## config.mk

```make
export PLATFORM = ihp-sg13g2
export DESIGN_NAME = mux3_rr_arbiter_flat
export DESIGN_NICKNAME = d
export VERILOG_FILES = /design/src/rtl/mux3_rr_arbiter_if.sv /design/src/rtl/mux3_rr_arbiter.sv /design/src/flat_wrapper.sv
export SDC_FILE = /design/constraint.sdc
export NUM_CORES = 1
export LEC_CHECK = 0
export BUFFER_PORTS_ARGS = -buffer_cell sg13g2_buf_2
export CORE_MARGIN = 25
export CORE_UTILIZATION = 50
export DETAILED_ROUTE_END_ITERATION = 6
export GPL_TIMING_DRIVEN = 0
export PLACE_DENSITY = 0.89
export SYNTH_ARGS = -nofsm -noshare
export SYNTH_HDL_FRONTEND = slang
export SYNTH_SLANG_ARGS = --single-unit
```

## constraint.sdc

```tcl
create_clock -name clk -period 1.3 [get_ports clk]
set_input_delay 0.195 -clock clk [delete_from_list [all_inputs] [get_ports clk]]
set_output_delay 0.195 -clock clk [all_outputs]
set_load 0.02 [all_outputs]
```

## src/rtl/mux3_rr_arbiter_if.sv

```systemverilog
// Bundle between the three data sources, the arbiter and the shared consumer.
// master drives requests and data; slave is the arbiter.
interface mux3_rr_arbiter_if #(
    parameter int unsigned WIDTH = 8
);
    logic [2:0]       req;
    logic [WIDTH-1:0] in0;
    logic [WIDTH-1:0] in1;
    logic [WIDTH-1:0] in2;
    logic [2:0]       grant;
    logic [1:0]       selector;
    logic [WIDTH-1:0] outData;
    logic             outValid;

    modport master (
        output req, in0, in1, in2,
        input  grant, selector, outData, outValid
    );

    modport slave (
        input  req, in0, in1, in2,
        output grant, selector, outData, outValid
    );
endinterface

```

## src/rtl/mux3_rr_arbiter.sv

```systemverilog
// Round-robin arbiter for three requesters sharing one 4-to-1 data mux.
// Grant/selector are registered; outData/outValid follow one cycle later.
module mux3_rr_arbiter #(
    parameter int unsigned WIDTH    = 8,
    parameter int unsigned MAX_HOLD = 4
) (
    input logic               clk,
    input logic               rst_n,
    mux3_rr_arbiter_if.slave  bus
);
    localparam logic [1:0] SelIdle  = 2'b11;
    localparam logic [3:0] HoldLast = 4'(MAX_HOLD - 1);

    typedef enum logic [0:0] {StIdle, StOwn} state_e;

    state_e           state_q, state_d;
    logic [2:0]       grant_q, grant_d;
    logic [1:0]       sel_q, sel_d;
    logic [1:0]       last_q, last_d;
    logic [3:0]       hold_q, hold_d;
    logic [WIDTH-1:0] data_q, data_d;
    logic             valid_q, valid_d;

    logic [1:0] cand0, cand1, cand2, pick;
    logic       found;

    function automatic logic [1:0] next_idx(input logic [1:0] i);
        case (i)
            2'd0:    return 2'd1;
            2'd1:    return 2'd2;
            default: return 2'd0;
        endcase
    endfunction

    // Search order: lastOwner+1, lastOwner+2, lastOwner.
    always_comb begin
        cand0 = next_idx(last_q);
        cand1 = next_idx(cand0);
        cand2 = last_q;
        found = |bus.req;
        if (bus.req[cand0])      pick = cand0;
        else if (bus.req[cand1]) pick = cand1;
        else                     pick = cand2;
    end

    always_comb begin
        state_d = state_q;
        grant_d = grant_q;
        sel_d   = sel_q;
        last_d  = last_q;
        hold_d  = hold_q;

        unique case (state_q)
            StIdle: begin
                if (found) begin
                    state_d = StOwn;
                    grant_d = 3'b001 << pick;
                    sel_d   = pick;
                    last_d  = pick;
                    hold_d  = '0;
                end
            end
            StOwn: begin
                if (bus.req[last_q] && (hold_q < HoldLast)) begin
                    hold_d = hold_q + 4'd1;
                end else if (found) begin
                    // Release or expiry with a requester pending: hand over with no idle gap.
                    grant_d = 3'b001 << pick;
                    sel_d   = pick;
                    last_d  = pick;
                    hold_d  = '0;
                end else begin
                    state_d = StIdle;
                    grant_d = 3'b000;
                    sel_d   = SelIdle;
                    hold_d  = '0;
                end
            end
            default: state_d = StIdle;
        endcase
    end

    // Datapath uses the registered selector, so data lags grant by one cycle.
    always_comb begin
        case (sel_q)
            2'd0:    data_d = bus.in0;
            2'd1:    data_d = bus.in1;
            2'd2:    data_d = bus.in2;
            default: data_d = '0;
        endcase
        valid_d = (sel_q != SelIdle);
    end

    always_ff @(posedge clk or negedge rst_n) begin
        if (!rst_n) begin
            state_q <= StIdle;
            grant_q <= 3'b000;
            sel_q   <= SelIdle;
            last_q  <= 2'd2;
            hold_q  <= '0;
            data_q  <= '0;
            valid_q <= 1'b0;
        end else begin
            state_q <= state_d;
            grant_q <= grant_d;
            sel_q   <= sel_d;
            last_q  <= last_d;
            hold_q  <= hold_d;
            data_q  <= data_d;
            valid_q <= valid_d;
        end
    end

    assign bus.grant    = grant_q;
    assign bus.selector = sel_q;
    assign bus.outData  = data_q;
    assign bus.outValid = valid_q;
endmodule

```

## src/flat_wrapper.sv

```systemverilog
// flat-port wrapper written by rule: the top's interface ports become plain ports
module mux3_rr_arbiter_flat 
#(
    parameter int unsigned WIDTH    = 8,
    parameter int unsigned MAX_HOLD = 4
)
  (clk, rst_n, bus_req, bus_in0, bus_in1, bus_in2, bus_grant, bus_selector, bus_outData, bus_outValid);
  mux3_rr_arbiter_if #(.WIDTH(WIDTH)) bus_i ();
  input logic clk;
  input logic rst_n;
  input wire logic [$bits(bus_i.req)-1:0] bus_req;
  input wire logic [$bits(bus_i.in0)-1:0] bus_in0;
  input wire logic [$bits(bus_i.in1)-1:0] bus_in1;
  input wire logic [$bits(bus_i.in2)-1:0] bus_in2;
  output wire logic [$bits(bus_i.grant)-1:0] bus_grant;
  output wire logic [$bits(bus_i.selector)-1:0] bus_selector;
  output wire logic [$bits(bus_i.outData)-1:0] bus_outData;
  output wire logic [$bits(bus_i.outValid)-1:0] bus_outValid;
  assign bus_i.req = bus_req;
  assign bus_i.in0 = bus_in0;
  assign bus_i.in1 = bus_in1;
  assign bus_i.in2 = bus_in2;
  assign bus_grant = bus_i.grant;
  assign bus_selector = bus_i.selector;
  assign bus_outData = bus_i.outData;
  assign bus_outValid = bus_i.outValid;
  mux3_rr_arbiter #(.WIDTH(WIDTH), .MAX_HOLD(MAX_HOLD)) u_core (.clk(clk), .rst_n(rst_n), .bus(bus_i));
endmodule
```

# Word-level counts from Yosys, hierarchy flattened
# Cells that the tools add are included.
[word_totals]
reg_bits = 21
inputBits = 29
[classes]
n_addsub = 1
n_lt_le_gt_ge = 4
n_eq_ne = 7
n_shift = 1
n_mux = 28
bitwise_logic = 1
n_reduce_logical = 6
[op_table]
columns = ["operator", "n"]
rows = [
  ["8-bit one-hot mux with 3 select lines", 1],
  ["2-bit one-hot mux with 2 select lines", 4],
  ["2-bit 2-to-1 mux", 7],
  ["2-bit by 3-bit < comparator with 1-bit output, second input constant", 3],
  ["3-bit 2-to-1 mux", 3],
  ["4-bit 2-to-1 mux", 2],
  ["4-bit one-hot mux with 2 select lines", 1],
  ["1-bit binary-select mux with 2-bit select", 3],
  ["2-bit by 1-bit equality test with 1-bit output, second input constant", 3],
  ["2-bit zero test", 3],
  ["3-bit one-hot mux with 2 select lines", 1],
  ["1-bit 2-to-1 mux", 5],
  ["4-bit by 1-bit adder with 4-bit output, second input constant", 1],
  ["4-bit by 2-bit < comparator with 1-bit output, second input constant", 1],
  ["2-bit inequality test, second input constant", 2],
  ["3-bit OR reduction", 1],
  ["1-bit by 2-bit left shift with 3-bit output, first input constant", 1],
  ["2-bit equality test, second input constant", 1],
  ["2-bit by 1-bit inequality test with 1-bit output, second input constant", 1],
  ["1-bit one-hot mux with 2 select lines", 1],
  ["2-bit AND reduction", 1],
  ["1-bit logical AND", 1],
  ["1-bit inverter", 1],
]

# Depth between registers and ports, before layout
# Gate-level depths: netlist of run 1.
[depth]
word_depth = 12
depth_mapped = 6
mapped_depth_nobuf = 5

# Worst setup path before layout of run 1
# OpenSTA, ideal clock, no wires.
[synth_path]
path_kind = "reg2reg"
start = "register u_core.last_q[0], in the netlist u_core.cand2[0]"
end = "register u_core.grant_q[2], in the netlist u_core.bus.grant[2]"
setup_ns = 0.128
t_arrival_ns = 0.800
required_time_ns = 1.172
setup_slack_ns = 0.373
path_stages_with_launch = 7
path_buffers = 1
cell_sequence = "dfrbpq_1 -> buf_16 -> mux2_1 -> a22oi_1 -> o21ai_1 -> nand2_1 -> o21ai_1"
[synth_between]
elab_chain_len = 12
elab_cells_between_ends = 22
[synth_lines]
columns = ["element", "line", "source"]
rows = [
  ["from (decl)", "mux3_rr_arbiter.sv:19", "logic [1:0] last_q, last_d;"],
  ["from (signal assigned)", "mux3_rr_arbiter.sv:107", "last_q <= last_d;"],
  ["2-bit by 1-bit equality test with 1-bit output / 2-bit zero test (equally long branches)", "mux3_rr_arbiter.sv:28", "case (i)"],
  ["2-bit one-hot mux with 2 select lines", "mux3_rr_arbiter.sv:28", ""],
  ["2-bit by 1-bit equality test with 1-bit output / 2-bit zero test (equally long branches)", "mux3_rr_arbiter.sv:28", ""],
  ["2-bit one-hot mux with 2 select lines", "mux3_rr_arbiter.sv:28", ""],
  ["1-bit binary-select mux with 2-bit select", "mux3_rr_arbiter.sv:42", "else if (bus.req[cand1]) pick = cand1;"],
  ["1-bit 2-to-1 mux (not written as such)", "mux3_rr_arbiter.sv:42", ""],
  ["2-bit 2-to-1 mux", "mux3_rr_arbiter.sv:42", ""],
  ["2-bit 2-to-1 mux", "mux3_rr_arbiter.sv:41", "if (bus.req[cand0]) pick = cand0;"],
  ["1-bit by 2-bit left shift with 3-bit output", "mux3_rr_arbiter.sv:57, mux3_rr_arbiter.sv:68", ""],
  ["3-bit 2-to-1 mux", "mux3_rr_arbiter.sv:66", "end else if (found) begin"],
  ["3-bit 2-to-1 mux", "mux3_rr_arbiter.sv:64", "if (bus.req[last_q] && (hold_q < HoldLast)) begin"],
  ["3-bit one-hot mux with 2 select lines", "mux3_rr_arbiter.sv:53", "unique case (state_q)"],
  ["to (signal assigned)", "mux3_rr_arbiter.sv:105", "grant_q <= grant_d;"],
  ["to (decl)", "mux3_rr_arbiter.sv:17", "logic [2:0] grant_q, grant_d;"],
]
# Several ways; a longest one is shown, not always the timed one. The select of a mux whose other input is x is not followed.
# A chain may end at the register's enable or synchronous reset.

# Final worst setup path of run 1
[layout_path]
start = "register u_core.last_q[0], in the netlist u_core.cand2[0]"
end = "register u_core.sel_q[0], in the netlist u_core.bus.selector[0]"
[layout_between]
elab_chain_len = 11
elab_cells_between_ends = 21
[layout_lines]
columns = ["element", "line", "source"]
rows = [
  ["2-bit by 1-bit equality test with 1-bit output / 2-bit zero test (equally long branches)", "mux3_rr_arbiter.sv:28", ""],
  ["2-bit one-hot mux with 2 select lines", "mux3_rr_arbiter.sv:28", ""],
  ["2-bit by 1-bit equality test with 1-bit output / 2-bit zero test (equally long branches)", "mux3_rr_arbiter.sv:28", ""],
  ["2-bit one-hot mux with 2 select lines", "mux3_rr_arbiter.sv:28", ""],
  ["1-bit binary-select mux with 2-bit select", "mux3_rr_arbiter.sv:42", ""],
  ["1-bit 2-to-1 mux (not written as such)", "mux3_rr_arbiter.sv:42", ""],
  ["2-bit 2-to-1 mux", "mux3_rr_arbiter.sv:42", ""],
  ["2-bit 2-to-1 mux", "mux3_rr_arbiter.sv:41", ""],
  ["2-bit 2-to-1 mux", "mux3_rr_arbiter.sv:66", ""],
  ["2-bit 2-to-1 mux", "mux3_rr_arbiter.sv:64", ""],
  ["2-bit one-hot mux with 2 select lines", "mux3_rr_arbiter.sv:53", ""],
  ["to (signal assigned)", "mux3_rr_arbiter.sv:98", "sel_q <= SelIdle;"],
  ["to (signal assigned)", "mux3_rr_arbiter.sv:106", "sel_q <= sel_d;"],
  ["to (decl)", "mux3_rr_arbiter.sv:18", "logic [1:0] sel_q, sel_d;"],
]
# Several ways; a longest one is shown, not always the timed one. The select of a mux whose other input is x is not followed.

==> flow_summary_export.csv, run 1 <==
group,metric,value,unit
run,maxCapViolCount,0,
yosys,synth_compound_area_share,15.2,%
timing,fin_skew,0.00484,ns
cells_and_area,final_nets,203,
floorplan,placementRows,16,
cells_and_area,fin_cells,173,
drt,wl_per_cell,25.7,µm
timing,final_hold_viol_count,0,
pwr,ir_drop,0.00613,V
worst_setup_path,worstSetupEndpointType,"flip-flop",
timing,worst_hold_slack,0.185,ns
yosys,syn_inst,115,
floorplan,start_util,51.9,%
drt,wirelength,4.44,mm
worst_setup_path,crit_fanout,8,
cts,numCtsBuffers,5,
floorplan,num_io_pins,43,
cts,insertion_delay,0.20,ns
cells_and_area,regArea,931,µm²
drt,route.detailed.drc,0,
yosys,synth-main-ff-cell,"dfrbpq_1",
worst_setup_path,critPathKind,"reg -> reg",
worst_setup_path,arrival,1.24,ns
yosys,ys_warn_count,1,
yosys,syn_area,1950,µm²
cts,htree_levels,2,
worst_setup_path,required,1.38,ns
yosys,yosysSeqAreaShare,47.9,%
timing,drv_fanout,0,
floorplan,die-area,12600,µm²
worst_setup_path,reg2reg_slack,0.15,ns
placed_design,port_buffers,40,
grt,grt_pass1_vias,1004,
worst_setup_path,rr_endpoint,"u_core.bus.selector[0]",
cts,clock_path_buffers,2,
floorplan,die_h,112,µm
timing,slew_violations,0,
grt,antenna_found_initial,0,
placed_design,placedCellCount,164,
timing,timing.fmax,867,MHz
grt,grt_util_all_layers,4.97,%
placed_design,place.gp.congestion,0.589,
floorplan,n_tap_cell,0,
timing,rsz0062_at_grt,"false",
pwr,p_per_area,938,nW/µm²
timing,period_share,88.8,%
floorplan,core,3740,µm²
timing,slew_headroom,90.4,%
cells_and_area,multiInputGateArea,787,µm²
yosys,yosysUniqueCellTypes,25,
hold_path,hold_end,"u_core.bus.outData[6]",
hold_path,worstHoldStart,"bus_in1[6]",
worst_setup_path,worstRegToRegCells,8,
drt,firstDrtPassIters,4,
grt,grt_pass1_wl,6.62,mm
drt,via_per_inst,5.91,
drt,drt_iter0_markers,130,
cells_and_area,antenna_cells,0,
cts,clk_pin_slew,0.06,ns
yosys,synth_simple_gate_area_share,15.4,%
timing,worst_pin_slew,0.241,ns
grt,grt.overflow.total,0,
drt,ant_nets,0,
yosys,syn_area_per_cell,16.9,µm²
cts,tritoncts,"done",
run_status,status,"finished, final reports clean",
cells_and_area,drive_gt1_share,32.4,%
timing,final.setup.tns,0,ns
cells_and_area,area_delta_synth_final,25.9,%
cts,cts-root-buf,"buf_2",
pwr,cellLeakagePower,0.0973,µW
grt,grt_start_max_net_pins,9,
yosys,synth_nets,144,
timing,finalCriticalPeriod,1.15,ns
timing,setup_viol,0,
drt,dr_total_vias,1022,
floorplan,die_w,112,µm
cts,ctsHoldBuffers,0,
worst_setup_path,rr_startpoint,"u_core.cand2[0]",
placed_design,dp_hpwl,3.68,mm
worst_setup_path,critPathLaunchType,"flip-flop",
worst_setup_path,cp-startpoint,"u_core.cand2[0]",
cells_and_area,fillers,198,
yosys,synth_xor_area_share,1.49,%
yosys,post_synth_mux_area_share,8.40,%
cts,cts_sinks,19,
hold_path,worst_hold_path_type,"in -> reg",
yosys,synth_comb_area_leader,"simple AND/OR/NAND/NOR gates",
yosys,synth_seq_cells,19,
pwr,total_power,2300,µW
hold_path,holdPathStages,3,
[registers in the layout, summed over array words and instances (netlist names)]
register and cells:
u_core.bus.grant 3, u_core.bus.selector 2, u_core.hold_q 2, u_core.bus.outData 8, u_core.bus.outValid 1, u_core.state_q 1, u_core.cand2 2
[cells in the final DEF, fill, tap and decap left out, types with 2 or more instances in the layout]
master,instances
a22oi_1,11
nor2_1,6
o21ai_1,9
nand3_1,2
a21o_1,2
xnor2_1,2
a21oi_1,6
buf_8,3
or2_1,4
buf_1,10
inv_1,17
dfrbpq_1,19
buf_2,48
and2_1,2
nand4_1,3
mux2_1,9
nand2_1,11
[cell usage after synthesis (all sizes together), types with 2 or more instances]
master	n	area share [%]
a21o	2	1.3
a21oi	6	2.8
a22oi	11	6.1
and2	2	0.93
buf	6	7.2
dfrbpq	19	48
inv	16	4.5
mux2	9	8.4
nand2	11	4.1
nand3	2	0.93
nand4	3	1.7
nor2	7	2.8
o21ai	9	4.2
or2	5	2.4
xnor2	2	1.5
[power by group]
part	internal [µW]	switching, µW
sequential	1110	58.0
combinational	438	494
clock	78.7	124
total	1620	676
[metal layers]
| layer | share of wire [%] | global-route usage (%) | vias up | routed length, µm |
|---|---|---|---|---|
| Metal5 | 0 | 0 | - | 0 |
| Metal4 | 4.4 | 0 | 0 | 196 |
| Metal3 | 47 | 8.03 | 44 | 2110 |
| Metal2 | 48 | 12.4 | 456 | 2140 |
| Metal1 | - | - | 522 | - |
[metrics by stage]
step | cell area (µm²) | setup slack [ns] | util (%)
global route | 2450 | 0.0520 | 65.4
detailed placement | 2370 | 0.00458 | 63.4
floorplan | 1950 | 0.373 | -
global placement | 2310 | 0.231 | 61.6
CTS | 2440 | 0.0926 | 65.2
finish | 2450 | 0.146 | 65.4
[area by class of cell]
type                    count  share of cell area, %
flip-flops and latches     19                   38.0
multi-input cells          74                   32.1
repair buffers             52                   18.5
plain buffers               6                   5.70
inverters                  16                   3.56
clock buffers               5                   1.85
clock inverters             1                  0.222
[how the worst max path moves through the flow]
stage / depth (start not counted) / to
floorplan: 6 / u_core.bus.grant[2]
global placement: 6 / u_core.bus.grant[0]
CTS: 7 / u_core.bus.grant[1]
global route: 8 / u_core.bus.selector[0]
finish: 8 / u_core.bus.selector[0]
detailed placement: 7 / u_core.bus.grant[1]
[critical path: stages (launching register included)]
cell and delay [ns]:
dfrbpq_1 0.23, buf_16 0.09, buf_2 0.12, mux2_1 0.18
a22oi_1 0.09, o21ai_1 0.10, buf_2 0.12, nand2_1 0.05
nand3_1 0.07
[cell families (layout without fill, tap and decap cells)]
| group | Yosys count | count (layout) |
|---|---|---|
| AND/OR/NAND/NOR | 34 | 34 |
| AO/OA/AOI/OAI | 29 | 29 |
| buffers and inverters | 22 | 80 |
| flip-flops | 19 | 19 |
| multiplexers | 9 | 9 |
| XOR/XNOR | 2 | 2 |
[repair_timing]
action	4_1_cts	5_1_grt
gates cloned	0	0
pin swaps	1	0
endpoints found under the setup margin	5	5
hold endpoints to repair	0	0
setup buffers	2	1
gates resized for setup	0	1
No activity file was read; power rests on OpenSTA's default activity.
==> inputs of run 2 (changes only) <==
- ABC_AREA: default -> 1
- CORE_AREA: default -> 18 18 81 84
- CORE_MARGIN: 25 -> default
- CORE_UTILIZATION: 50 -> default
- DIE_AREA: default -> 0 0 99 102
- PLACE_DENSITY: 0.89 -> 0.81
==> flow_summary_export.csv, run 2 <==
group,metric,value,unit
cts,clock_path_buffers,2,
worst_setup_path,worstSetupEndpointType,"flip-flop",
cells_and_area,area_delta_synth_final,26.8,%
floorplan,num_io_pins,43,
yosys,netlist_top_cells_area,"dfrbpq_1 (55%), nand2_1 (23%), nand3_1 (6.4%), inv_1 (2.9%), o21ai_1 (2.7%)",
grt,grt.overflow.total,0,
timing,finalCriticalPeriod,0.933,ns
yosys,yosysUniqueCellTypes,14,
cells_and_area,layout_commonest_cell,"nand2_1",
pwr,ir_drop,0.0107,V
timing,period_share,71.8,%
yosys,synth_top_area_cell,"dfrbpq_1",
hold_path,worstHoldStart,"bus_in1[0]",
pwr,total_power,2180,µW
yosys,syn_area,1690,µm²
cts,cts-root-buf,"buf_2",
timing,timing.fmax,1070,MHz
grt,antenna_found_initial,0,
cts,post_cts.repair.setup_buffers,0,
placed_design,port_buffers,42,
hold_path,worst_hold_path_type,"in -> reg",
timing,fin_skew,0.00287,ns
cells_and_area,drive_gt1_share,32.9,%
worst_setup_path,worstRegToRegCells,8,
yosys,synth_seq_cells,19,
cts,insertion_delay,0.19,ns
drt,wl_per_cell,22.9,µm
yosys,yosysSeqAreaShare,55.0,%
run_status,status,"finished, final reports clean",
timing,setup_viol,0,
worst_setup_path,rr_startpoint,"u_core.cand2[1]",
yosys,synth_nets,145,
drt,route.detailed.drc,0,
cts,cts.repair.resized,0,
grt,busiest_layer,"Metal2",
drt,drt_iter0_markers,37,
placed_design,place.gp.congestion,0.596,
cells_and_area,antenna_cells,0,
worst_setup_path,critPathLaunchType,"flip-flop",
floorplan,die_h,102,µm
yosys,ys_warn_count,1,
floorplan,die_w,99,µm
timing,slew_violations,0,
cts,clk_pin_slew,0.06,ns
yosys,syn_inst,116,
yosys,synth-main-ff-cell,"dfrbpq_1",
pwr,p_per_area,1020,nW/µm²
timing,final.setup.tns,0,ns
cts,htree_levels,2,
timing,worst_pin_slew,0.216,ns
floorplan,core,4010,µm²
worst_setup_path,cp-startpoint,"u_core.cand2[1]",
drt,via_per_inst,5.35,
worst_setup_path,arrival,1.01,ns
cts,cts_sinks,19,
yosys,yosys.area.top_type_share,55.0,%
drt,firstDrtPassIters,4,
drt,dr_total_vias,893,
timing,worst_hold_slack,0.188,ns
timing,slew_headroom,91.4,%
floorplan,start_util,42.2,%
cells_and_area,layout_common_cells,"nand2_1 (53), buf_2 (47), dfrbpq_1 (19)",
floorplan,n_tap_cell,0,
grt,metal4_usage,0,%
worst_setup_path,rr_endpoint,"u_core.bus.grant[1]",
yosys,synth.most_common_cell,"nand2_1",
placed_design,dp_hpwl,3.19,mm
cells_and_area,largest_reg_flops,8,
cts,numCtsBuffers,5,
pwr,combPwrFrac,35.0,%
pwr,power.share.sequential,55.8,%
pwr,p_int,1490,µW
grt,grt_util_all_layers,5.68,%
yosys,syn_area_per_cell,14.6,µm²
pwr,cellLeakagePower,0.124,µW
cells_and_area,final_nets,197,
timing,rsz0062_at_grt,"false",
grt,grt_pass1_wl,6.07,mm
grt,grt_pass1_vias,928,
pwr,clock_power_share,9.1,%
drt,wirelength,3.82,mm
grt,use_metal2,13.9,%
timing,final_hold_viol_count,0,
floorplan,placementRows,17,
grt,grt_util_metal3,9.25,%
worst_setup_path,required,1.37,ns
pwr,p_sw,686,µW
run,maxCapViolCount,0,
timing,drv_fanout,0,
cts,tritoncts,"done",
worst_setup_path,critPathCapture,"u_core.bus.grant[1]",
worst_setup_path,reg2reg_slack,0.37,ns
floorplan,die-area,10100,µm²
pwr,p_sw_share,31.5,%
yosys,synth_common_cells,"nand2_1 (53), dfrbpq_1 (19), nand3_1 (12)",
worst_setup_path,critPathKind,"reg -> reg",
cts,ctsHoldBuffers,0,
grt,grt_start_max_net_pins,9,
worst_setup_path,crit_fanout,6,
drt,ant_nets,0,
[run 2: changes by cell type in the layout (fill, tap and decap cells not counted), sizes merged, moves of 3 or more]
| cell | before | now |
|---|---|---|
| nand2 | 11 | 54 |
| buf | 63 | 50 |
| a22oi | 11 | 0 |
| nand3 | 2 | 12 |
| mux2 | 9 | 0 |
| inv | 17 | 12 |
| or2 | 5 | 0 |
| o21ai | 9 | 5 |
| nand4 | 3 | 0 |
[run 2: final cells by class]
class	count	area, µm²
fillers	252	1870
flip-flops and latches	19	931
multi-input cells	86	693
repair buffers	45	403
inverters	11	67.1
clock buffers	5	45.4
clock inverters	1	5.44
[run 2: metal layers]
| metal | routed length [µm] | vias up |
|---|---|---|
| Metal1 | - | 482 |
| Metal2 | 1970 | 385 |
| Metal3 | 1710 | 26 |
| Metal4 | 140 | 0 |
| Metal5 | 0 | - |
[run 2: cell families (layout without fill, tap and decap cells)]
kind of cell	count (synthesis)	after routing	synth area share (%)
flip-flops	19	19	55.0
AND/OR/NAND/NOR	77	77	36.2
AO/OA/AOI/OAI	9	9	4.83
buffers and inverters	11	62	3.97
[run 2: worst max-delay path, cell delays in order (launching register included)]
cell,delay (ns)
dfrbpq_1,0.24
inv_2,0.07
nand2_1,0.04
nand3_1,0.07
nand2_1,0.12
nand2b_2,0.14
inv_4,0.05
nand2_1,0.06
nand2_1,0.04
[run 2: metrics by stage]
stage	setup WS, ns	instance area [µm²]	instances	util, %
2_1_floorplan	0.536	1690	116	-
3_3_place_gp	0.404	2070	158	51.7
3_5_place_dp	0.367	2090	161	52.2
4_1_cts	0.354	2140	167	53.5
5_1_grt	0.255	2140	167	53.5
6_report	0.367	2140	167	53.5
[run 2: worst min path at each step]
stage                            endpoint  slack [ns]  cells after the start
floorplan                u_core.hold_q[1]        0.27                      2
global placement         u_core.hold_q[1]        0.28                      2
detailed placement    u_core.bus.grant[2]        0.29                      2
CTS                 u_core.bus.outData[0]        0.17                      3
global route        u_core.bus.outData[6]        0.16                      3
finish              u_core.bus.outData[0]        0.19                      3
[run 2: power groups by stage]
| stage | clock, µW | combinational [µW] | sequential [µW] |
|---|---|---|---|
| 6_report | 199 | 763 | 1220 |
| 5_1_grt | 236 | 859 | 1230 |
| 4_1_cts | 209 | 774 | 1220 |
| 3_5_place_dp | 0 | 768 | 1230 |
| 3_3_place_gp | 0 | 734 | 1220 |
| 2_1_floorplan | 0 | 384 | 1310 |
==> inputs of run 3 (changes only) <==
- clock period: 1.3 -> 0.9 ns (I/O delays scaled with it)
==> flow_summary_export.csv, run 3 (synthesis gave the netlist of run 2 again) <==
group,metric,value,unit
worst_setup_path,critPathKind,"reg -> reg",
cells_and_area,fillers,248,
worst_setup_path,required,0.98,ns
cells_and_area,fin_cells,174,
placed_design,port_buffers,42,
grt,grt_pass1_vias,928,
timing,drv_fanout,0,
cts,tritoncts,"done",
drt,dr_total_vias,918,
cts,insertion_delay,0.19,ns
cts,clk_pin_slew,0.06,ns
cells_and_area,antenna_cells,0,
timing,final_hold_viol_count,0,
timing,worst_pin_slew,0.218,ns
pwr,p_per_area,1470,nW/µm²
cells_and_area,largest_reg_flops,8,
timing,rsz0062_at_grt,"true",
grt,antenna_found_initial,0,
timing,finalCriticalPeriod,0.856,ns
cts,clock_path_buffers,2,
timing,setup_viol,0,
placed_design,place.gp.congestion,0.596,
drt,metal3_length,1.76,mm
worst_setup_path,worstRegToRegCells,8,
drt,wl_per_cell,22.6,µm
worst_setup_path,arrival,0.93,ns
timing,slew_violations,0,
cells_and_area,layout_common_cells,"buf_2 (48), nand2_1 (44), dfrbpq_1 (16)",
timing,slew_headroom,91.3,%
floorplan,n_tap_cell,0,
floorplan,die-area,10100,µm²
cts,numCtsBuffers,5,
timing,worst_hold_slack,0.127,ns
drt,route.detailed.drc,0,
worst_setup_path,critPathLaunchType,"flip-flop",
cts,cts-root-buf,"buf_2",
floorplan,start_util,42.2,%
placed_design,place_area,2090,µm²
timing,timing.fmax,1170,MHz
floorplan,num_io_pins,43,
floorplan,placementRows,17,
cts,htree_levels,2,
cells_and_area,drive_gt1_share,42.5,%
grt,grt.overflow.total,0,
worst_setup_path,crit_fanout,6,
timing,period_share,95.1,%
worst_setup_path,worstSetupEndpointType,"flip-flop",
floorplan,core,4010,µm²
drt,wirelength,3.93,mm
cells_and_area,final_nets,204,
hold_path,worst_hold_path_type,"in -> reg",
cells_and_area,area_delta_synth_final,33.8,%
cells_and_area,fin_area,2260,µm²
timing,fin_skew,0.00786,ns
drt,firstDrtPassIters,4,
drt,wl_metal2,2.05,mm
drt,drt_iter0_markers,29,
cells_and_area,layout_commonest_cell,"buf_2",
floorplan,die_w,99,µm
floorplan,die_h,102,µm
drt,via_per_inst,5.28,
pwr,ir_drop,0.0198,V
hold_path,holdPathStages,3,
run_status,status,"finished, final reports clean",
cts,ctsHoldBuffers,0,
grt,grt_start_max_net_pins,9,
placed_design,dp_hpwl,3.19,mm
drt,ant_nets,0,
drt,wl_metal4,122,µm
grt,grt_pass1_wl,6.07,mm
placed_design,placedCellCount,161,
pwr,cellLeakagePower,0.118,µW
run,maxCapViolCount,0,
cts,cts_sinks,19,
drt,top_layer,"Metal4",
grt,grt_util_all_layers,5.68,%
[run 3: changes by cell type in the layout (fill, tap and decap cells not counted), moves of 3 or more]
| cell | before | now |
|---|---|---|
| nand2_1 | 53 | 44 |
| nand2_2 | 1 | 10 |
| buf_1 | 3 | 9 |
| dfrbpq_1 | 19 | 16 |
| dfrbpq_2 | 0 | 3 |
[run 3: layout make-up]
class / instances / area [µm²] / share of cell area [%]
Sequential cell: 19 / 936 / 41.4
Multi-Input combinational cell: 86 / 748 / 33.0
Timing Repair Buffer: 52 / 455 / 20.1
Inverter: 11 / 72.6 / 3.21
Clock buffer: 5 / 45.4 / 2.00
Clock inverter: 1 / 5.44 / 0.241
[run 3: path summary, 6_finish.rpt]
path / startpoint / to / slack [ns]
worst max-delay path: u_core.cand2[1] / u_core.hold_q[1] / 0.04
worst min-delay path: bus_in1[0] / u_core.bus.outData[0] / 0.13
worst max register to register: u_core.cand2[1] / u_core.hold_q[1] / 0.04
worst min register to register: u_core.bus.grant[2] / u_core.bus.grant[2] / 0.30
max in group asynchronous: rst_n / u_core.bus.outData[1] / 0.36
min in group asynchronous: rst_n / u_core.hold_q[0] / 0.26
[run 3: worst max-delay path, cell delays in order, from the launching register on]
cell and delay (ns):
dfrbpq_2 0.23, inv_4 0.04, nand2_2 0.03, nand3_1 0.09, nand2_2 0.08, nand2b_2 0.12, inv_4 0.06, buf_2 0.08
nor2_2 0.02
[run 3: timing repair]
action,in CTS,in global routing
setup endpoints to repair,5,8
cloned,0,0
setup buffers,0,7
pin swaps,0,2
gates resized for setup,2,18
[run 3: through the flow]
| step | worst slack [ns] | util, % | total power, µW | setup TNS [ns] |
|---|---|---|---|---|
| after floorplan | 0.136 | - | 2440 | 0 |
| after CTS | 0.0111 | 53.6 | 3190 | 0 |
| after global routing | -0.0279 | 56.4 | 3540 | -0.0909 |
| final | 0.0440 | 56.4 | 3330 | 0 |
| after global placement | 0.0495 | 51.7 | 2820 | 0 |
| after detailed placement | -0.0180 | 52.2 | 2880 | -0.0426 |
[run 3: layer usage]
metal / up-vias / GRT usage (%)
Metal1: 494 / -
Metal2: 399 / 13.9
Metal3: 25 / 9.25
Metal4: 0 / 0
Metal5: - / 0
[run 3: report_power, final]
part	internal, µW	switching (µW)
Combinational	488	778
Sequential	1650	117
Clock	114	178
